<file path="config.mk">
export PLATFORM = asap7
export DESIGN_NAME = aes_pipeline_stage_ghash_flat
export DESIGN_NICKNAME = d
export VERILOG_FILES = /design/src/rtl/aes_pipeline_stage_ghash_if.sv /design/src/rtl/aes_pipeline_stage_ghash.sv /design/src/flat_wrapper.sv
export SDC_FILE = /design/constraint.sdc
export NUM_CORES = 2
export LEC_CHECK = 0
export ABC_AREA = 1
export BUFFER_PORTS_ARGS = -buffer_cell BUFx2_ASAP7_75t_R
export CORE_MARGIN = 1
export CORE_UTILIZATION = 45
export CORNER = BC
export CTS_CLUSTER_DIAMETER = 40
export CTS_CLUSTER_SIZE = 16
export DETAILED_ROUTE_END_ITERATION = 10
export PLACE_DENSITY_LB_ADDON = 0.12
export REMOVE_ABC_BUFFERS = 1
export SETUP_SLACK_MARGIN = 30.0
export SYNTH_ARGS = -nofsm -noshare
export SYNTH_HDL_FRONTEND = slang
export SYNTH_SLANG_ARGS = --single-unit
</file>
<file path="constraint.sdc">
# times in ps, capacitances in fF
create_clock -name clk -period 290 [get_ports clk]
set_input_delay 43.5 -clock clk [delete_from_list [all_inputs] [get_ports clk]]
set_output_delay 43.5 -clock clk [all_outputs]
set_load 10 [all_outputs]
</file>
<file path="src/rtl/aes_pipeline_stage_ghash_if.sv">
// ---------------------------------------------------------------------------
// aes_pipeline_stage_ghash_if
// Block-level bus of the AES-GCM final stage.
//
// Handshake: a block transfers on a rising clk edge where i_valid && o_ready
// are both 1. The master holds every i_* field stable while i_valid=1 and
// o_ready=0; the slave samples the fields only on the transfer edge.
// o_ct_valid / o_tag_valid are single-cycle strobes with no back-pressure.
//
// Signals (bit 0 of every 128-bit field is the x^0 coefficient):
//   i_valid, o_ready         block handshake
//   i_phase                  1 AAD, 2 plaintext, 3 length block, else bubble
//   i_new_instance           first block of a GCM instance
//   i_plain_text, i_aad      data operands
//   i_h, i_encrypted_j0      E(K,0^128) and E(K,J0), used at instance start
//   i_encrypted_cb           E(K,CB) for the current plaintext block
//   i_instance_size          {len(A), len(C)} in bits
//   o_ct_valid, o_cipher_text  ciphertext strobe and block
//   o_tag_valid, o_tag         tag strobe and value
// ---------------------------------------------------------------------------
interface aes_pipeline_stage_ghash_if;
  logic         i_valid;
  logic         o_ready;
  logic [2:0]   i_phase;
  logic         i_new_instance;
  logic [0:127] i_plain_text;
  logic [0:127] i_aad;
  logic [0:127] i_h;
  logic [0:127] i_encrypted_j0;
  logic [0:127] i_encrypted_cb;
  logic [0:127] i_instance_size;
  logic         o_ct_valid;
  logic [0:127] o_cipher_text;
  logic         o_tag_valid;
  logic [0:127] o_tag;

  modport master (
    output i_valid, i_phase, i_new_instance, i_plain_text, i_aad, i_h,
           i_encrypted_j0, i_encrypted_cb, i_instance_size,
    input  o_ready, o_ct_valid, o_cipher_text, o_tag_valid, o_tag
  );

  modport slave (
    input  i_valid, i_phase, i_new_instance, i_plain_text, i_aad, i_h,
           i_encrypted_j0, i_encrypted_cb, i_instance_size,
    output o_ready, o_ct_valid, o_cipher_text, o_tag_valid, o_tag
  );
endinterface

</file>
<file path="src/rtl/aes_pipeline_stage_ghash.sv">
// ---------------------------------------------------------------------------
// aes_pipeline_stage_ghash
// Final AES-GCM stage: produces ciphertext C = P ^ E(K,CB) and accumulates
// GHASH Y = (Y ^ X) * H over AAD, ciphertext and length blocks with a
// digit-serial GF(2^128) multiplier, then emits tag = Y ^ E(K,J0).
//
// Ports:
//   clk          rising-edge clock
//   rst_n        synchronous active-low reset
//   bus          aes_pipeline_stage_ghash_if.slave (handshake, data, results)
//   dbg_state_o  current FSM state (0 IDLE, 1 MULT, 2 TAG)
//
// Build option:
//   AES_GCM_GHASH_DIGIT16_EN  16 multiply steps per cycle (8 MULT cycles);
//                             otherwise 8 steps per cycle (16 MULT cycles).
//                             Results are identical in both builds.
// ---------------------------------------------------------------------------
module aes_pipeline_stage_ghash (
  input  logic                          clk,
  input  logic                          rst_n,
  aes_pipeline_stage_ghash_if.slave     bus,
  output logic [1:0]                    dbg_state_o
);

`ifdef AES_GCM_GHASH_DIGIT16_EN
  localparam int unsigned DIGIT = 16;
`else
  localparam int unsigned DIGIT = 8;
`endif
  localparam int unsigned MULT_CYCLES = 128 / DIGIT;
  localparam int unsigned CW          = $clog2(MULT_CYCLES);
  // Reduction constant x^7+x^2+x+1 in GCM bit order.
  localparam logic [0:127] R_POLY = {8'he1, 120'd0};

  typedef enum logic [1:0] {
    S_IDLE = 2'd0,
    S_MULT = 2'd1,
    S_TAG  = 2'd2
  } state_e;

  state_e        state_q, state_d;
  logic [0:127]  y_q, y_d, z_q, z_d, v_q, v_d, a_q, a_d;
  logic [0:127]  h_q, h_d, ej0_q, ej0_d, ct_q, ct_d, tag_q, tag_d;
  logic [CW-1:0] cnt_q, cnt_d;
  logic          final_q, final_d, ct_vld_q, ct_vld_d, tag_vld_q, tag_vld_d;

  logic          accept, phase_ok;
  logic [0:127]  c_blk, x_op, y_base, h_sel, z_step, v_step;

  // Operand selection and one multiplier digit.
  always_comb begin
    accept   = bus.i_valid && (state_q == S_IDLE);
    phase_ok = (bus.i_phase == 3'd1) || (bus.i_phase == 3'd2) ||
               (bus.i_phase == 3'd3);
    c_blk    = bus.i_plain_text ^ bus.i_encrypted_cb;
    case (bus.i_phase)
      3'd1:    x_op = bus.i_aad;
      3'd2:    x_op = c_blk;
      default: x_op = bus.i_instance_size;
    endcase
    y_base = bus.i_new_instance ? '0 : y_q;
    h_sel  = bus.i_new_instance ? bus.i_h : h_q;

    // A is shifted toward index 0 each cycle, so the digit always sits in
    // A[0:DIGIT-1] and the bits are consumed in order 0..127.
    z_step = z_q;
    v_step = v_q;
    for (int j = 0; j < DIGIT; j++) begin
      if (a_q[j]) z_step = z_step ^ v_step;
      v_step = v_step[127] ? ((v_step >> 1) ^ R_POLY) : (v_step >> 1);
    end
  end

  // Next-state and register updates.
  always_comb begin
    state_d   = state_q;
    y_d       = y_q;
    z_d       = z_q;
    v_d       = v_q;
    a_d       = a_q;
    h_d       = h_q;
    ej0_d     = ej0_q;
    ct_d      = ct_q;
    tag_d     = tag_q;
    cnt_d     = cnt_q;
    final_d   = final_q;
    ct_vld_d  = 1'b0;
    tag_vld_d = 1'b0;
    case (state_q)
      S_IDLE: begin
        // Bubbles are accepted (o_ready=1) but leave everything untouched.
        if (accept && phase_ok) begin
          h_d     = h_sel;
          ej0_d   = bus.i_new_instance ? bus.i_encrypted_j0 : ej0_q;
          z_d     = '0;
          v_d     = h_sel;
          a_d     = y_base ^ x_op;
          cnt_d   = '0;
          final_d = (bus.i_phase == 3'd3);
          state_d = S_MULT;
          if (bus.i_phase == 3'd2) begin
            ct_d     = c_blk;
            ct_vld_d = 1'b1;
          end
        end
      end
      S_MULT: begin
        z_d   = z_step;
        v_d   = v_step;
        a_d   = a_q << DIGIT;
        cnt_d = cnt_q + 1'b1;
        if (cnt_q == CW'(MULT_CYCLES - 1)) begin
          y_d = z_step;
          if (final_q) begin
            // Registered so the strobe lines up with the TAG state cycle.
            tag_d     = z_step ^ ej0_q;
            tag_vld_d = 1'b1;
            state_d   = S_TAG;
          end else begin
            state_d = S_IDLE;
          end
        end
      end
      S_TAG:   state_d = S_IDLE;
      default: state_d = S_IDLE;
    endcase
  end

  always_ff @(posedge clk) begin
    if (!rst_n) begin
      state_q   <= S_IDLE;
      y_q       <= '0;
      z_q       <= '0;
      v_q       <= '0;
      a_q       <= '0;
      h_q       <= '0;
      ej0_q     <= '0;
      ct_q      <= '0;
      tag_q     <= '0;
      cnt_q     <= '0;
      final_q   <= 1'b0;
      ct_vld_q  <= 1'b0;
      tag_vld_q <= 1'b0;
    end else begin
      state_q   <= state_d;
      y_q       <= y_d;
      z_q       <= z_d;
      v_q       <= v_d;
      a_q       <= a_d;
      h_q       <= h_d;
      ej0_q     <= ej0_d;
      ct_q      <= ct_d;
      tag_q     <= tag_d;
      cnt_q     <= cnt_d;
      final_q   <= final_d;
      ct_vld_q  <= ct_vld_d;
      tag_vld_q <= tag_vld_d;
    end
  end

  assign bus.o_ready       = (state_q == S_IDLE);
  assign bus.o_ct_valid    = ct_vld_q;
  assign bus.o_cipher_text = ct_q;
  assign bus.o_tag_valid   = tag_vld_q;
  assign bus.o_tag         = tag_q;
  assign dbg_state_o       = state_q;

endmodule
</file>
<file path="src/flat_wrapper.sv">
// flat-port wrapper written by rule: the top's interface ports become plain ports
module aes_pipeline_stage_ghash_flat 
  (clk, rst_n, dbg_state_o, bus_i_valid, bus_i_phase, bus_i_new_instance, bus_i_plain_text, bus_i_aad, bus_i_h, bus_i_encrypted_j0, bus_i_encrypted_cb, bus_i_instance_size, bus_o_ready, bus_o_ct_valid, bus_o_cipher_text, bus_o_tag_valid, bus_o_tag);
  aes_pipeline_stage_ghash_if bus_i ();
  input  logic clk;
  input  logic rst_n;
  output logic [1:0] dbg_state_o;
  input wire logic [$bits(bus_i.i_valid)-1:0] bus_i_valid;
  input wire logic [$bits(bus_i.i_phase)-1:0] bus_i_phase;
  input wire logic [$bits(bus_i.i_new_instance)-1:0] bus_i_new_instance;
  input wire logic [$bits(bus_i.i_plain_text)-1:0] bus_i_plain_text;
  input wire logic [$bits(bus_i.i_aad)-1:0] bus_i_aad;
  input wire logic [$bits(bus_i.i_h)-1:0] bus_i_h;
  input wire logic [$bits(bus_i.i_encrypted_j0)-1:0] bus_i_encrypted_j0;
  input wire logic [$bits(bus_i.i_encrypted_cb)-1:0] bus_i_encrypted_cb;
  input wire logic [$bits(bus_i.i_instance_size)-1:0] bus_i_instance_size;
  output wire logic [$bits(bus_i.o_ready)-1:0] bus_o_ready;
  output wire logic [$bits(bus_i.o_ct_valid)-1:0] bus_o_ct_valid;
  output wire logic [$bits(bus_i.o_cipher_text)-1:0] bus_o_cipher_text;
  output wire logic [$bits(bus_i.o_tag_valid)-1:0] bus_o_tag_valid;
  output wire logic [$bits(bus_i.o_tag)-1:0] bus_o_tag;
  assign bus_i.i_valid = bus_i_valid;
  assign bus_i.i_phase = bus_i_phase;
  assign bus_i.i_new_instance = bus_i_new_instance;
  assign bus_i.i_plain_text = bus_i_plain_text;
  assign bus_i.i_aad = bus_i_aad;
  assign bus_i.i_h = bus_i_h;
  assign bus_i.i_encrypted_j0 = bus_i_encrypted_j0;
  assign bus_i.i_encrypted_cb = bus_i_encrypted_cb;
  assign bus_i.i_instance_size = bus_i_instance_size;
  assign bus_o_ready = bus_i.o_ready;
  assign bus_o_ct_valid = bus_i.o_ct_valid;
  assign bus_o_cipher_text = bus_i.o_cipher_text;
  assign bus_o_tag_valid = bus_i.o_tag_valid;
  assign bus_o_tag = bus_i.o_tag;
  aes_pipeline_stage_ghash u_core (.clk(clk), .rst_n(rst_n), .bus(bus_i), .dbg_state_o(dbg_state_o));
endmodule
</file>
==> metrics.yaml <==
status: "finished, final reports clean"
min_path_type: "in2reg"
gp_congestion: 0.5903
synth_warnings: 1
cts_max_path_buffers: 3
grt_usage_pct: 14.35
dr_wl_m3_um: 14670
die_h_um: 49.86
period_minus_slack_ps: 288.0
fmax_mhz: 3473
grt_overflow_total: 0
rsz0062_at_grt: "yes"
fin_nets: 10830
yosysUniqueCellTypes: 36
finalMaxSlewViolations: 0
hold_path_end: "u_core.a_q[117]$_SDFFE_PN0P_"
drtIter0Drc: 1430
synth_seq_cells: 1033
rows: 176
synth_area_mm2: 0.001031
first_pass_iters: 4
clockRootBuffer: "BUFx16f"
hpwl_um: 22720
synth_area_per_cell_um2: 0.1289
peakVddDrop_mv: 8.913
yosys.area.top_type: "DFFHQNx1"
fin_ws_ps: 2.026
fin_util_pct: 55.23
setup.worst_path.start_class: "register"
maxCapViolCount: 0
fillerInstances: 11950
holdWs_ps: 17.05
synth_area_leaders: "DFFHQNx1, NOR2x1, XOR2x2"
crit_fanout: 13
path_class: "reg2reg"
hold_violations: 0
cp_common_cell: "XOR2x2"
seq_area_frac_synth_pct: 29.22
worstSetupEndpointType: "register"
grt_pass1_wl_um: 44100
synth.top_cell.area_share_pct: 29.22
multiInputGateArea_um2: 662.5
syn_to_final_growth_pct: 21.67
slew_headroom_pct: 11.75
final.setup_skew_ps: 10.46
ios: 1036
vias: 80260
die_area_mm2: 0.002486
start_util_pct: 45.40
reg2reg_to: "u_core.bus.o_tag[52]$_SDFFE_PN0P_"
r2r_start: "u_core.a_q[2]$_SDFFE_PN0P_"
wl_um: 31090
seq_area_um2: 301.5
wl_m4_um: 3027
worstRegToRegCells: 10
pwr_density_cell_mw_per_mm2: 13410
dp_slack_ps: 0.6965
tritoncts: "done"
power.leakage_nw: 883.9
vias_per_cell: 7.622
async_reset_ff_share_pct: 0
diodes: 0
syn_inst: 8001
clk_pin_slew_ps: 15
port_buffers: 1035
worst_pin_slew_ps: 282.4
clock_sinks: 1033
crit_path_top_delay_cell: "DFFHQNx3"
wl_m2_um: 12450
die_w_um: 49.86
rrSetupSlack_ps: 2
antenna_left: 0
numCtsBuffers: 74
critPathRequiredTime_ps: 353
worstPathArrival_ps: 351
finalPower_mw: 16.83
clkLatencyLatePin_ps: 83
crit_chain: "BUFx12f, BUFx6f, BUFx12f, NOR2x1, XOR2x2, XOR2x2, XOR2x2, XOR2x2, XNOR2x2, OAI22x1"
layout.cells.most_common: "BUFx2"
slowest_delay_ps: 58
coreArea_mm2: 0.002271
synth_top_flop_cell: "DFFHQNx1"
min_period_over_period_pct: 99.30
route.detailed.drc: 0
min_path_cells: 5
h-tree-depth: 3
grt_pass1_vias: 71870
layout_common_cells: "BUFx2, NOR2x1, DFFHQNx1"
drive_gt1_share_pct: 51.44
routedWlPerCell_um: 2.953
final-setup-viol-count: 0
grt_start_max_net_pins: 105
hp-start: "bus_i_instance_size[10]"
cells in the mapped netlist, types with 2 or more instances:
master	n
BUFx6f	21
NOR3x1	3
DFFHQNx1	1033
OR5x1	61
AOI211x1	2
BUFx12f	2
OAI22x1	62
AOI21x1	283
BUFx4f	17
BUFx3	73
NAND3x1	3
NAND2x1	564
XOR2x2	949
XNOR2x2	382
XOR2x1	48
OAI21x1	32
AO21x1	669
OA21x2	350
AO221x1	68
OA211x2	497
AO22x1	61
INVx1	363
AND2x2	61
OR2x2	6
AND3x1	10
BUFx2	612
INVx2	7
NOR2x1	1753
AOI221x1	2
metrics by stage:
stage               TNS [ps]  cells  area, um2
floorplan           -1367700   7275      974.3
global placement           0   9283       1121
detailed placement         0   9283       1121
CTS                        0  10450       1241
global route               0  10530       1254
finish                     0  10530       1254
what timing repair did:
action / in CTS / in global routing
hold buffers: 992 / 0
endpoints found under the hold margin: 500 / 0
pin swaps: 109 / 149
resized for setup: 124 / 103
setup buffers: 56 / 76
endpoints found under the setup margin: 199 / 453
cloned: 5 / 9
power breakdown:
part	internal (mW)	switching [mW]	total, mW
Clock	3.51	2.16	5.67
Sequential	5.76	0.361	6.12
Combinational	2.63	2.41	5.04
Total	11.9	4.93	16.8
worst max-delay path by stage:
stage | start | to | slack, ps | cells past startpoint
6_report | u_core.a_q[2]$_SDFFE_PN0P_ | u_core.bus.o_tag[52]$_SDFFE_PN0P_ | 2 | 10
5_1_grt | u_core.a_q[2]$_SDFFE_PN0P_ | u_core.bus.o_tag[52]$_SDFFE_PN0P_ | 0.9 | 10
4_1_cts | u_core.a_q[2]$_SDFFE_PN0P_ | u_core.bus.o_tag[83]$_SDFFE_PN0P_ | 12 | 9
3_5_place_dp | bus_i_phase[0] | u_core.a_q[1]$_SDFFE_PN0P_ | 0.7 | 10
3_3_place_gp | bus_i_phase[0] | u_core.a_q[1]$_SDFFE_PN0P_ | 0.6 | 10
2_1_floorplan | bus_i_phase[1] | u_core.v_q[6]$_SDFFE_PN0P_ | -2652 | 7
layout make-up:
type / count / area share [%]
clock inverter: 6 / 0.1093
sequential: 1033 / 24.03
multi-input combinational: 5872 / 52.82
timing repair buffer: 2705 / 17.96
inverter: 370 / 1.334
tap: 441 / 1.025
clock buffer: 103 / 2.723
per-layer routing:
| metal | part of all wire (%) | GRT usage (%) |
|---|---|---|
| M3 | 47 | 28.86 |
| M2 | 40 | 34.76 |
| M5 | 3.1 | 2.666 |
| M7 | 0 | 0 |
| M4 | 9.7 | 3.612 |
| M6 | 0 | 0 |
state kept, by name, summed over array words and instances, names as in the netlist:
name                      flops
u_core.a_q                  128
u_core.bus.o_cipher_text    128
u_core.bus.o_ct_valid         1
u_core.bus.o_tag            128
u_core.bus.o_tag_valid        1
u_core.cnt_q                  4
u_core.dbg_state_o            2
u_core.ej0_q                128
u_core.final_q                1
u_core.h_q                  128
u_core.v_q                  128
u_core.y_q                  128
u_core.z_q                  128
worst max-delay path, delay by kind of cell (launching register included):
family	cells	cell delay, ps
xor gates and xnor gates	5	129
buffers and inverters	3	48
and+or+nand+nor	1	12
AOI/OAI and AO/OA	1	8
DFF	1	58
cell families (layout without fill, tap and decap cells):
| kind of cell | after synthesis | count (layout) | share of synthesized area (%) |
|---|---|---|---|
| AND/OR/NAND/NOR | 2466 | 2466 | 21.16 |
| AO/OA/AOI/OAI | 2027 | 2027 | 21.03 |
| XOR/XNOR | 1379 | 1379 | 21.52 |
| buffers and inverters | 1096 | 3184 | 7.078 |
| flip-flops | 1033 | 1033 | 29.22 |
Power figures use the tool's default switching activity.
